--- config.mk ---
export PLATFORM = asap7
export DESIGN_NAME = sel_coeff_bank
export DESIGN_NICKNAME = d
export VERILOG_FILES = /design/src/rtl/sel_coeff_bank.sv
export SDC_FILE = /design/constraint.sdc
export NUM_CORES = 1
export LEC_CHECK = 0
export BUFFER_PORTS_ARGS = -buffer_cell BUFx2_ASAP7_75t_R
export CAP_MARGIN = 20
export CORE_UTILIZATION = 62
export CORNER = TC
export DETAILED_ROUTE_END_ITERATION = 12
export PLACE_DENSITY = 0.83
export SLEW_MARGIN = 40
export SYNTH_ARGS = -nofsm -noshare
export SYNTH_HDL_FRONTEND = slang
export SYNTH_SLANG_ARGS = --single-unit
--- constraint.sdc ---
# times in ps, capacitances in fF
create_clock -name clk -period 780 [get_ports clk]
set_input_delay 39 -clock clk [delete_from_list [all_inputs] [get_ports clk]]
set_output_delay 39 -clock clk [all_outputs]
set_load 2 [all_outputs]
--- src/rtl/sel_coeff_bank.sv ---
// Coefficient bank with direct-load and saturating-update writes, a DEPTH-cycle bank clear and 1-cycle registered reads.
// Writes stall (in_ready low) for 1 cycle after an update and for DEPTH cycles during a clear; reads never stall.
module sel_coeff_bank #(
   parameter int WIDTH = 16,
   parameter int DEPTH = 8,
   parameter int AW    = $clog2(DEPTH)
) (
   input  logic                    clk,
   input  logic                    rst,
   input  logic                    in_valid,
   output logic                    in_ready,
   input  logic [AW-1:0]           in_addr,
   input  logic signed [WIDTH-1:0] input_k,
   input  logic signed [WIDTH-1:0] update_k,
   input  logic                    update_coeff,
   input  logic                    clr,
   input  logic                    rd_en,
   input  logic [AW-1:0]           rd_addr,
   output logic                    rd_valid,
   output logic signed [WIDTH-1:0] k,
   output logic                    sat,
   output logic                    busy
);
   typedef enum logic [1:0] {IDLE, ACC, CLEAR} state_t;

   localparam logic [AW:0]             DEPTH_W = (AW+1)'(DEPTH);
   localparam logic [AW-1:0]           LAST    = AW'(DEPTH-1);
   localparam logic signed [WIDTH-1:0] K_MAX   = {1'b0, {(WIDTH-1){1'b1}}};
   localparam logic signed [WIDTH-1:0] K_MIN   = {1'b1, {(WIDTH-1){1'b0}}};

   state_t                  state, state_nxt;
   logic [AW-1:0]           cnt;
   logic [AW-1:0]           acc_addr;
   logic signed [WIDTH-1:0] acc_delta;
   logic signed [WIDTH-1:0] mem [DEPTH];

   logic                    in_fire;
   logic                    wr_in_range, acc_in_range, rd_in_range;
   logic signed [WIDTH-1:0] acc_cur;
   logic [WIDTH:0]          acc_sum;
   logic                    acc_ovf;
   logic signed [WIDTH-1:0] acc_res;

   assign in_ready     = (state == IDLE) && !clr;
   assign busy         = (state != IDLE);
   assign in_fire      = in_valid && in_ready;
   assign wr_in_range  = {1'b0, in_addr}  < DEPTH_W;
   assign acc_in_range = {1'b0, acc_addr} < DEPTH_W;
   assign rd_in_range  = {1'b0, rd_addr}  < DEPTH_W;

   // One guard bit: overflow shows up as the top two sum bits disagreeing.
   assign acc_cur = acc_in_range ? mem[acc_addr] : '0;
   assign acc_sum = {acc_cur[WIDTH-1], acc_cur} + {acc_delta[WIDTH-1], acc_delta};
   assign acc_ovf = acc_sum[WIDTH] != acc_sum[WIDTH-1];
   assign acc_res = !acc_ovf ? acc_sum[WIDTH-1:0] : (acc_sum[WIDTH] ? K_MIN : K_MAX);

   always_ff @(posedge clk) begin
      if (rst) state <= IDLE;
      else     state <= state_nxt;
   end

   always_comb begin
      state_nxt = state;
      case (state)
         IDLE: begin
            if (clr)                          state_nxt = CLEAR;
            else if (in_fire && update_coeff) state_nxt = ACC;
         end
         ACC:     state_nxt = IDLE;
         CLEAR:   if (cnt == LAST) state_nxt = IDLE;
         default: state_nxt = IDLE;
      endcase
   end

   // Reads sample mem before this edge's write lands, giving read-before-write.
   always_ff @(posedge clk) begin
      if (rst) begin
         for (int i = 0; i < DEPTH; i++) mem[i] <= '0;
         cnt       <= '0;
         acc_addr  <= '0;
         acc_delta <= '0;
         k         <= '0;
         rd_valid  <= 1'b0;
         sat       <= 1'b0;
      end else begin
         rd_valid <= rd_en;
         if (rd_en) k <= rd_in_range ? mem[rd_addr] : '0;
         sat <= 1'b0;
         case (state)
            IDLE: begin
               cnt <= '0;
               if (in_fire) begin
                  if (update_coeff) begin
                     acc_addr  <= in_addr;
                     acc_delta <= update_k;
                  end else if (wr_in_range) begin
                     mem[in_addr] <= input_k;
                  end
               end
            end
            ACC: begin
               if (acc_in_range) begin
                  mem[acc_addr] <= acc_res;
                  sat           <= acc_ovf;
               end
            end
            CLEAR: begin
               mem[cnt] <= '0;
               cnt      <= cnt + 1'b1;
            end
            default: ;
         endcase
      end
   end
endmodule

==> impl_table.tex, run 1 <==
\begin{tabular}{lr}
\hline
Metric & Value \\
\hline
\multicolumn{2}{l}{\textbf{Run status}} \\
\quad Outcome & complete, no violations \\
\multicolumn{2}{l}{\textbf{Worst setup path}} \\
\quad Startpoint class of the critical path & flop \\
\quad Internal reg-to-reg setup slack & 21 ps \\
\quad Critical Setup Path Class & reg2reg \\
\quad CP max FO & 64 \\
\quad CP Capture Point & mem[4][13]\$\_SDFFCE\_PN0P\_ \\
\quad Worst Setup End Kind & flop \\
\quad Critical path data required time & 861 ps \\
\quad Crit path arrival time & 839 ps \\
\quad Endpoint of the worst-slack reg-to-reg timing path & mem[4][13]\$\_SDFFCE\_PN0P\_ \\
\quad Worst reg-to-reg path cell count & 18 \\
\multicolumn{2}{l}{\textbf{GRT}} \\
\quad Via count of the first global-routing pass & 11400 \\
\quad Aggregate global-route resource usage & 14.9\% \\
\quad Gr ovfl total & 0 \\
\quad Pin count of the biggest net entering global routing & 86 \\
\quad First-pass GRT wire length & 6130 um \\
\multicolumn{2}{l}{\textbf{Synthesis}} \\
\quad Top cells by area in the synthesized netlist & DFFHQNx1 32\%, OA211x2 12\%, NAND2x1 8.7\% \\
\quad Portion of synthesized cell area occupied by the leading cell type & 31.5\% \\
\quad Total of flip-flops plus latches after synthesis & 173 \\
\quad Synthesized instance count & 1383 \\
\quad Share of synthesized area occupied by flip-flops and latches & 31.5\% \\
\quad Warnings from Yosys & 1 \\
\quad Synthesized area & 160 sq um \\
\quad Net count after synthesis & 1429 \\
\quad Post-synthesis cell type with the largest combined area & DFFHQNx1 \\
\quad Number of distinct standard cells referenced by the synthesized netlist & 39 \\
\quad Mapped Avg Cell Area & 0.116 sq um \\
\multicolumn{2}{l}{\textbf{CTS}} \\
\quad Clock-pin slew of the registers on the worst-case setup and hold paths & 19 ps \\
\quad CTS buffer count & 17 \\
\quad Clk sink count & 173 \\
\quad H-Tree Level Count & 4 \\
\quad TritonCTS clock tree & built \\
\quad Clock Latency Late Sink & 89 ps \\
\quad Clock buffer depth & 2 \\
\quad Number of instances resized during post-cts repair & 0 \\
\quad Buffer cell driving the clock tree root & BUFx4 \\
\multicolumn{2}{l}{\textbf{STA}} \\
\quad Worst-case headroom to the max-slew limit & 44.8\% \\
\quad Number of pins exceeding their max-slew limit in the final report & 0 \\
\quad Worst Hold Margin & 4.87 ps \\
\quad RSZ-0062 raised after global routing & false \\
\quad Transition at the pin with the smallest max-transition slack & 177 ps \\
\quad Setup violations, final & 0 \\
\quad Setup TNS Final & 0 ps \\
\quad Final period util & 97.3\% \\
\quad Setup clock skew after layout & 7.09 ps \\
\quad Maximum clock frequency & 1320 MHz \\
\quad Final period demand of the worst path & 759 ps \\
\quad Final Hold Fails & 0 \\
\multicolumn{2}{l}{\textbf{Layout}} \\
\quad Share of cells above drive strength 1 & 35.2\% \\
\quad Total non-filler cell area in the finished layout & 172 sq um \\
\quad Share of the core filled with cells in the final layout & 67.5\% \\
\quad Most common cell after layout, fill and taps aside & INVx1 \\
\quad Leading cell types in the layout, fill and taps excluded & 180 x INVx1, 172 x DFFHQNx1, 165 x OA211x2 \\
\quad Layout Area Growth over Synthesis & 7.69\% \\
\quad Number of nets at the end of the flow & 1473 \\
\quad Ant diodes & 0 \\
\multicolumn{2}{l}{\textbf{Pwr}} \\
\quad Maximum vdd ir drop & 0.00179 V \\
\quad Total Power & 0.000669 W \\
\quad Static leakage power & 168 nW \\
\quad Power density over the cells & 3880 nW/um\^{}2 \\
\multicolumn{2}{l}{\textbf{Drt}} \\
\quad Detailed-route DRC error count & 0 \\
\quad Remaining number of nets flagged by the antenna check after routing & 0 \\
\quad 1st-pass router iterations & 4 \\
\quad Violation count after the first detailed-routing iteration & 469 \\
\quad Via total after detailed routing & 13300 \\
\quad Routed via count divided by cell count & 8.55 \\
\quad Detailed-route wire length & 4090 um \\
\quad Average wire per cell in the routed design & 2.63 um \\
\multicolumn{2}{l}{\textbf{Floorplan}} \\
\quad Number of ports placed on the die boundary & 64 \\
\quad Rows & 59 \\
\quad Die area & 326 sq um \\
\quad Die W & 18.1 um \\
\quad Area of the core & 255 sq um \\
\quad Effective utilization at floorplan & 62.7\% \\
\quad Die extent in y & 18.1 um \\
\multicolumn{2}{l}{\textbf{Placed design}} \\
\quad Placed wire-length estimate after detailed placement & 2730 um \\
\quad Count of buffers from port buffering & 63 \\
\quad Area after DPL & 163 sq um \\
\quad Routability congestion estimate & 0.606 \\
\multicolumn{2}{l}{\textbf{Flow run}} \\
\quad Number of max-capacitance violations reported & 0 \\
\multicolumn{2}{l}{\textbf{Worst hold path}} \\
\quad Worst min path class & in2reg \\
\hline
\end{tabular}
[how the worst min path moves through the flow]
stage | from | end | slack, ps | depth (start not counted)
after CTS | rd_en | rd_valid$_SDFF_PP0_ | 1 | 2
after global placement | mem[4][13]$_SDFFCE_PN0P_ | mem[4][13]$_SDFFCE_PN0P_ | 72 | 2
after floorplan | rd_en | k[3]$_SDFFE_PP0P_ | 58 | 1
after detailed placement | mem[4][13]$_SDFFCE_PN0P_ | mem[4][13]$_SDFFCE_PN0P_ | 74 | 2
after global routing | in_valid | state[0]$_SDFFE_PP0P_ | 3 | 5
final | in_addr[2] | acc_addr[2]$_SDFFE_PP0P_ | 5 | 3
[registers in the layout (all words and copies together), names as in the netlist, named ones only]
register	cells
acc_addr	3
mem	128
sat	1
k	16
state	2
rd_valid	1
acc_delta	16
cnt	3
[Yosys cell counts, drive strengths merged]
library cell	n
OA21	105
AOI21	7
OA31	12
OA22	1
XNOR2	8
NAND3	9
AND5	1
OR4	5
AND2	30
OA211	165
FA	2
AO32	27
OR5	1
XOR2	1
BUF	103
AO31	3
INV	184
AND3	88
AO222	1
AND4	6
DFFHQN	173
MAJ	6
OR3	68
AO221	3
NOR2	25
AO22	2
OR2	9
NAND2	160
NOR3	2
OAI21	19
AO21	157
[cells by family after synthesis]
| kind of cell | share of synthesized area [%] |
|---|---|
| AND/OR/NAND/NOR | 22.8 |
| buffers and inverters | 10.2 |
| adder cells (fa/ha/maj) | 0.747 |
| AO/OA/AOI/OAI | 33.9 |
| flip-flops | 31.5 |
| XOR/XNOR | 0.902 |
[power breakdown]
group	internal (W)	leakage [nW]	switching (W)	total (W)
logic	0.0000681	122	0.0000795	0.000148
registers	0.000279	38.4	0.00000776	0.000287
clock network	0.000122	7.85	0.000113	0.000235
total	0.000469	168	0.000200	0.000669
[critical path, stage by stage, from the launching register on]
cell	delay, ps
DFFHQNx3	77
BUFx10	45
OA211x2	50
OR3x1	44
NAND3x1	29
AND2x2	34
AND2x2	27
AND3x1	36
AO31x2	26
AO221x1	30
NAND3x1	14
FAx1	79
BUFx3	30
NOR2x1	25
NOR2x1	23
AND2x2	25
AO222x2	40
OR4x1	57
AO32x1	42
[final cells by class]
cell class / instances / area (sq um)
flip-flops and latches: 173 / 50.5
repair buffers: 128 / 11.2
clock buffers: 20 / 4.21
multi-input cells: 923 / 93.3
well taps: 118 / 3.44
fillers: 1332 / 83.1
inverters: 184 / 8.15
clock inverters: 11 / 1.59
[per-layer routing]
metal | share of wire (%) | GRT usage [%] | vias to the layer above | routed length, um
M7 | 0 | 0 | - | 0
M6 | 0.024 | 0 | 0 | 1
M5 | 2.1 | 2.95 | 2 | 87
M4 | 16 | 5.47 | 77 | 668
M3 | 48 | 29.7 | 1151 | 1950
M2 | 34 | 34.7 | 7173 | 1380
M1 | - | - | 4905 | -
[metrics by stage]
step | setup WS, ps | std cells
after global routing | 2.08 | 1557
after detailed placement | 33.2 | 1481
after CTS | 26.8 | 1551
final | 21.4 | 1557
after floorplan | 68.7 | 1383
after global placement | 42.9 | 1479
[what timing repair did]
action                                  in CTS  in global routing
hold buffers                                39                  1
setup buffers                                0                  1
endpoints found under the hold margin       25                  1
endpoints found under the setup margin       0                  8
(Power assumes the default switching activity.)
==> inputs of run 2 (changes only) <==
==> constraint.sdc (replaced) <==
# times in ps, capacitances in fF
create_clock -name clk -period 731 [get_ports clk]
set_input_delay 36.55 -clock clk [delete_from_list [all_inputs] [get_ports clk]]
set_output_delay 36.55 -clock clk [all_outputs]
set_load 2 [all_outputs]
==> impl_table.tex, run 2 (same netlist as run 1, synthesis figures left out) <==
\begin{tabular}{lr}
\hline
Metric & Value \\
\hline
\multicolumn{2}{l}{\textbf{STA}} \\
\quad Setup TNS Final & 0 ps \\
\quad Setup clock skew after layout & 7.20 ps \\
\quad Final period demand of the worst path & 719 ps \\
\quad Transition at the pin with the smallest max-transition slack & 196 ps \\
\quad Final period util & 98.3\% \\
\quad Number of pins exceeding their max-slew limit in the final report & 0 \\
\quad Setup violations, final & 0 \\
\quad Maximum clock frequency & 1390 MHz \\
\quad Final Hold Fails & 0 \\
\quad Worst-case headroom to the max-slew limit & 38.6\% \\
\multicolumn{2}{l}{\textbf{Worst hold path}} \\
\quad Worst hold stages & 3 \\
\quad Beginning of the worst hold path & in\_addr[2] \\
\quad Worst min path class & in2reg \\
\quad Sink of the worst hold path & acc\_addr[2]\$\_SDFFE\_PP0P\_ \\
\multicolumn{2}{l}{\textbf{Worst setup path}} \\
\quad Critical path data required time & 809 ps \\
\quad CP max FO & 54 \\
\quad Startpoint class of the critical path & flop \\
\quad Internal reg-to-reg setup slack & 12 ps \\
\quad Endpoint of the worst-slack reg-to-reg timing path & mem[4][13]\$\_SDFFCE\_PN0P\_ \\
\quad Crit path arrival time & 797 ps \\
\quad Critical Setup Path Class & reg2reg \\
\quad Worst reg-to-reg path cell count & 19 \\
\quad Worst Setup End Kind & flop \\
\multicolumn{2}{l}{\textbf{Layout}} \\
\quad Layout Area Growth over Synthesis & 8.09\% \\
\quad Leading cell types in the layout, fill and taps excluded & 180 x INVx1, 171 x DFFHQNx1, 165 x OA211x2 \\
\quad Number of nets at the end of the flow & 1473 \\
\quad Flip-flop count of the largest register after layout & 128 \\
\quad Ant diodes & 0 \\
\quad Largest register by flop count & mem \\
\quad Number of filler instances in the final layout & 1314 \\
\quad Most common cell after layout, fill and taps aside & INVx1 \\
\quad Share of cells above drive strength 1 & 35.6\% \\
\quad Largest registers in the final layout & mem x128, acc\_delta x16, k x16 \\
\multicolumn{2}{l}{\textbf{Drt}} \\
\quad Violation count after the first detailed-routing iteration & 423 \\
\quad Detailed-route wire length & 4140 um \\
\quad Via total after detailed routing & 13500 \\
\quad 1st-pass router iterations & 5 \\
\quad M4 wirelength from detailed routing & 714 um \\
\quad Length of routed M3 wiring & 1980 um \\
\quad Routed via count divided by cell count & 8.64 \\
\quad Average wire per cell in the routed design & 2.66 um \\
\quad Detailed-route DRC error count & 0 \\
\quad M2 Wirelength & 1340 um \\
\quad Remaining number of nets flagged by the antenna check after routing & 0 \\
\multicolumn{2}{l}{\textbf{Floorplan}} \\
\quad Die W & 18.1 um \\
\quad Number of ports placed on the die boundary & 64 \\
\quad Die extent in y & 18.1 um \\
\quad Die area & 326 sq um \\
\quad Area of the core & 255 sq um \\
\quad Rows & 59 \\
\quad Effective utilization at floorplan & 62.7\% \\
\multicolumn{2}{l}{\textbf{Pwr}} \\
\quad Static leakage power & 169 nW \\
\quad Power density over the cells & 4200 nW/um\^{}2 \\
\quad Total Power & 0.000727 W \\
\quad Maximum vdd ir drop & 0.00193 V \\
\multicolumn{2}{l}{\textbf{GRT}} \\
\quad Gr ovfl total & 0 \\
\quad Aggregate global-route resource usage & 15.0\% \\
\quad First-pass GRT wire length & 6160 um \\
\quad Via count of the first global-routing pass & 11600 \\
\quad Pin count of the biggest net entering global routing & 70 \\
\multicolumn{2}{l}{\textbf{Run status}} \\
\quad Outcome & complete, no violations \\
\multicolumn{2}{l}{\textbf{CTS}} \\
\quad Buffer cell driving the clock tree root & BUFx4 \\
\quad TritonCTS clock tree & built \\
\quad Clk sink count & 173 \\
\quad Clock-pin slew of the registers on the worst-case setup and hold paths & 18 ps \\
\quad Clock buffer depth & 2 \\
\quad H-Tree Level Count & 4 \\
\quad CTS buffer count & 17 \\
\quad Clock Latency Late Sink & 87 ps \\
\multicolumn{2}{l}{\textbf{Placed design}} \\
\quad Routability congestion estimate & 0.624 \\
\quad Count of buffers from port buffering & 63 \\
\quad Placed wire-length estimate after detailed placement & 2730 um \\
\multicolumn{2}{l}{\textbf{Flow run}} \\
\quad Number of max-capacitance violations reported & 0 \\
\hline
\end{tabular}
run 2: cell type report:
type	count	area, sq um	share of cell area [%]
multi-input cells	923	93.4	54.0
clock inverters	10	1.53	0.885
clock buffers	22	4.59	2.65
flip-flops and latches	173	50.5	29.2
inverters	184	8.15	4.71
repair buffers	128	11.4	6.61
well taps	118	3.44	1.99
run 2: where the power goes:
group	leakage (nW)	internal (W)	total [W]	switching (W)
Clock	8.32	0.000140	0.000261	0.000121
Combinational	122	0.0000740	0.000160	0.0000856
Sequential	38.4	0.000297	0.000306	0.00000850
Total	169	0.000512	0.000727	0.000215
run 2: worst max-delay path, cell delays in order, from the launching register on:
cell	delay [ps]
DFFHQNx3	80
BUFx12f	34
NOR2x1	18
AO21x1	24
AO32x1	30
OR3x1	41
AND2x2	34
AO32x1	40
OR3x1	40
AO31x2	23
AO221x1	33
NAND3x1	21
FAx1	56
BUFx3	31
NOR2x1	16
NOR2x1	16
AND2x2	23
AO222x2	40
OR4x2	58
AO32x1	39
run 2: how the worst max path moves through the flow:
stage                                    end  slack [ps]  cells after the start
global route        mem[4][13]$_SDFFCE_PN0P_       -0.06                     19
detailed placement  mem[4][13]$_SDFFCE_PN0P_          19                     19
CTS                 mem[4][13]$_SDFFCE_PN0P_          13                     19
global placement    mem[1][13]$_SDFFCE_PN0P_          29                     19
finish              mem[4][13]$_SDFFCE_PN0P_          12                     19
floorplan            mem[0][5]$_SDFFCE_PN0P_          20                     20
run 2: what timing repair did:
action,in CTS,in global routing
resized for setup,0,7
setup buffers,0,0
endpoints found under the hold margin,25,0
setup endpoints to repair,0,9
hold buffers,38,0
run 2: through the flow:
step | utilization [%] | instances | setup WS, ps | hold slack [ps] | cell area [sq um]
after floorplan | - | 1383 | 19.7 | 56.0 | 160
after global placement | 63.6 | 1484 | 28.8 | 69.6 | 162
after detailed placement | 63.9 | 1486 | 18.9 | 72.4 | 163
after CTS | 67.3 | 1556 | 12.6 | 3.66 | 172
after global routing | 67.7 | 1558 | -0.0597 | 2.16 | 173
final | 67.7 | 1558 | 12.5 | 5.78 | 173
run 2: layer usage:
metal	up-vias	global-route usage, %	share of wire (%)
M5	0	3.16	2.6
M7	-	0	0
M6	0	0	0
M2	7146	34.7	32
M1	4907	-	-
M4	114	5.23	17
M3	1293	30.2	48
==> inputs of run 3 (changes only) <==
--- a/config.mk
+++ b/config.mk
@@ -5,6 +5,7 @@
 export SDC_FILE = /design/constraint.sdc
 export NUM_CORES = 1
 export LEC_CHECK = 0
+export ABC_AREA = 1
 export BUFFER_PORTS_ARGS = -buffer_cell BUFx2_ASAP7_75t_R
 export CAP_MARGIN = 20
 export CORE_UTILIZATION = 62
==> impl_table.tex, run 3 <==
\begin{tabular}{lr}
\hline
Metric & Value \\
\hline
\multicolumn{2}{l}{\textbf{Synthesis}} \\
\quad Synthesized area & 160 sq um \\
\quad Number of distinct standard cells referenced by the synthesized netlist & 39 \\
\quad Top cells by area in the synthesized netlist & DFFHQNx1 31\%, AO21x1 12\%, OAI21x1 7.9\% \\
\quad Synthesized instance count & 1317 \\
\quad Library cell with the highest instance count after synthesis & AO21x1 \\
\quad Mapped Avg Cell Area & 0.122 sq um \\
\quad Ys async rst share & 0\% \\
\quad Main synth FF type & DFFHQNx1 \\
\quad Warnings from Yosys & 1 \\
\quad Net count after synthesis & 1363 \\
\quad Post-synthesis cell type with the largest combined area & DFFHQNx1 \\
\quad Top post-synthesis cells by count & 225 x AO21x1, 173 x DFFHQNx1, 136 x INVx1 \\
\quad Share of synthesized area occupied by flip-flops and latches & 31.4\% \\
\quad Portion of synthesized cell area occupied by the leading cell type & 31.4\% \\
\quad Total of flip-flops plus latches after synthesis & 173 \\
\multicolumn{2}{l}{\textbf{Flow run}} \\
\quad Number of max-capacitance violations reported & 0 \\
\multicolumn{2}{l}{\textbf{Layout}} \\
\quad Number of nets at the end of the flow & 1411 \\
\quad Share of the core filled with cells in the final layout & 67.1\% \\
\quad Ant diodes & 0 \\
\quad Layout Area Growth over Synthesis & 6.91\% \\
\quad Largest registers in the final layout & mem x128, acc\_delta x16, k x16 \\
\quad Combined area of the multi-input logic cells & 94.0 sq um \\
\quad Flip-flop count of the largest register after layout & 128 \\
\quad Number of standard cells in the final layout excluding fillers & 1495 \\
\quad Largest register by flop count & mem \\
\quad Leading cell types in the layout, fill and taps excluded & 225 x AO21x1, 172 x DFFHQNx1, 133 x INVx1 \\
\quad Most common cell after layout, fill and taps aside & AO21x1 \\
\quad Share of cells above drive strength 1 & 24.3\% \\
\quad Number of filler instances in the final layout & 1274 \\
\quad Register cell area after layout & 50.5 sq um \\
\quad Total non-filler cell area in the finished layout & 171 sq um \\
\multicolumn{2}{l}{\textbf{Placed design}} \\
\quad Routability congestion estimate & 0.587 \\
\quad Number of cells in the design after placement & 1421 \\
\quad Placed wire-length estimate after detailed placement & 2660 um \\
\quad Count of buffers from port buffering & 63 \\
\quad Area after DPL & 161 sq um \\
\multicolumn{2}{l}{\textbf{Worst setup path}} \\
\quad Largest stage delay on the critical path & 67 ps \\
\quad CP max stage cell & DFFHQNx2 \\
\quad CP max FO & 82 \\
\quad Cells along the critical path & BUFx8, AND2x2, NOR2x1, OAI21x1, AOI21x1, NOR2x2, INVx1, NOR2x2, INVx2, NOR2x1, AOI21x1, OAI21x1, AOI221x1, FAx1, NOR2x1, INVx2, OAI21x1, AO21x1, AO221x1, OAI22x1 \\
\quad Worst Setup End Kind & flop \\
\quad Critical path data required time & 796 ps \\
\quad Crit path arrival time & 783 ps \\
\quad Startpoint class of the critical path & flop \\
\quad Critical Setup Path Class & reg2reg \\
\multicolumn{2}{l}{\textbf{Drt}} \\
\quad Length of routed M3 wiring & 1890 um \\
\quad Routed via count divided by cell count & 8.42 \\
\quad M2 Wirelength & 1330 um \\
\quad Detailed-route wire length & 3920 um \\
\quad Via total after detailed routing & 12600 \\
\quad Average wire per cell in the routed design & 2.62 um \\
\quad M4 wirelength from detailed routing & 626 um \\
\quad Detailed-route DRC error count & 0 \\
\quad Remaining number of nets flagged by the antenna check after routing & 0 \\
\quad Violation count after the first detailed-routing iteration & 343 \\
\quad 1st-pass router iterations & 4 \\
\multicolumn{2}{l}{\textbf{Worst hold path}} \\
\quad Beginning of the worst hold path & update\_k[3] \\
\quad Worst min path class & in2reg \\
\multicolumn{2}{l}{\textbf{CTS}} \\
\quad Clock buffer depth & 2 \\
\quad TritonCTS clock tree & built \\
\quad Clock Latency Late Sink & 87 ps \\
\quad H-Tree Level Count & 4 \\
\quad CTS buffer count & 17 \\
\quad Buffer cell driving the clock tree root & BUFx4 \\
\quad Clk sink count & 173 \\
\quad Clock-pin slew of the registers on the worst-case setup and hold paths & 20 ps \\
\multicolumn{2}{l}{\textbf{STA}} \\
\quad RSZ-0062 raised after global routing & false \\
\quad Final period util & 98.3\% \\
\quad Setup TNS Final & 0 ps \\
\quad Transition at the pin with the smallest max-transition slack & 188 ps \\
\quad Worst-case headroom to the max-slew limit & 41.1\% \\
\quad Setup clock skew after layout & 6.92 ps \\
\quad Maximum clock frequency & 1390 MHz \\
\quad Final period demand of the worst path & 719 ps \\
\quad Final Hold Fails & 0 \\
\quad Setup violations, final & 0 \\
\quad Number of pins exceeding their max-slew limit in the final report & 0 \\
\multicolumn{2}{l}{\textbf{Pwr}} \\
\quad Static leakage power & 157 nW \\
\quad Maximum vdd ir drop & 0.00201 V \\
\quad Power density over the cells & 4220 nW/um\^{}2 \\
\multicolumn{2}{l}{\textbf{GRT}} \\
\quad Aggregate global-route resource usage & 14.4\% \\
\quad Via count of the first global-routing pass & 11100 \\
\quad Pin count of the biggest net entering global routing & 83 \\
\quad First-pass GRT wire length & 5970 um \\
\quad Gr ovfl total & 0 \\
\multicolumn{2}{l}{\textbf{Floorplan}} \\
\quad Number of ports placed on the die boundary & 64 \\
\quad Die W & 18.1 um \\
\quad Rows & 59 \\
\quad Die area & 327 sq um \\
\quad Die extent in y & 18.1 um \\
\quad Effective utilization at floorplan & 62.8\% \\
\quad Area of the core & 255 sq um \\
\multicolumn{2}{l}{\textbf{Run status}} \\
\quad Outcome & complete, no violations \\
\hline
\end{tabular}
## run 3: through the flow
| step | setup slack (ps) | hold WS [ps] | total power [W] |
|---|---|---|---|
| after detailed placement | 24.2 | 55.9 | 0.000456 |
| after global placement | 45.7 | 56.3 | 0.000454 |
| after floorplan | 108 | 47.4 | 0.000438 |
| final | 12.3 | 4.82 | 0.000724 |
| after CTS | 15.3 | 4.23 | 0.000721 |
| after global routing | 12.4 | 0.887 | 0.000736 |
## run 3: per-layer routing
layer	track usage, %	up-vias	share of wire, %
M1	-	4637	-
M2	34.8	6721	34
M3	28.6	1134	48
M4	4.44	87	16
M5	2.54	4	1.8
M6	0	2	0
M7	0	-	0.10
## run 3: path summary, 6_finish.rpt
kind                            slack (ps)                         to  cells after the start
worst max-delay path                    12    mem[3][4]$_SDFFCE_PN0P_                     20
worst min-delay path                     5  acc_delta[3]$_SDFFE_PP0P_                      4
worst max register to register          12    mem[3][4]$_SDFFCE_PN0P_                     20
worst min register to register          57    mem[4][6]$_SDFFCE_PN0P_                      1
## run 3: worst max-delay path: cells and delay by family, from the launching register on
| kind | cells | cell delay [ps] |
|---|---|---|
| adders and majority gates | 1 | 65 |
| AOI/OAI and AO/OA | 9 | 244 |
| and+or+nand+nor | 6 | 157 |
| buffers and inverters | 4 | 105 |
| DFF | 1 | 67 |
## run 3: kinds of logic after synthesis
group / synth area share, %
buf+inv: 10.0
xor+xnor: 1.30
fa+ha+maj: 0.336
compound gates: 39.1
flops: 31.4
simple gates: 17.8
## run 3: final cells by class
type	instances	area share [%]
clock buffers	21	2.85
clock inverters	10	1.10
inverters	152	4.13
multi-input cells	900	54.8
flip-flops and latches	173	29.4
well taps	118	2.01
repair buffers	121	5.67
## run 3: power breakdown
group	internal, W	switching (W)
Sequential	0.000295	0.00000871
Clock	0.000151	0.000119
Combinational	0.0000585	0.0000907
## run 3: timing repair
| action | 4_1_cts | 5_1_grt |
|---|---|---|
| hold buffers | 42 | 0 |
| hold endpoints to repair | 27 | 0 |
| gates resized for setup | 0 | 5 |
| setup buffers | 0 | 1 |
| setup endpoints to repair | 0 | 87 |
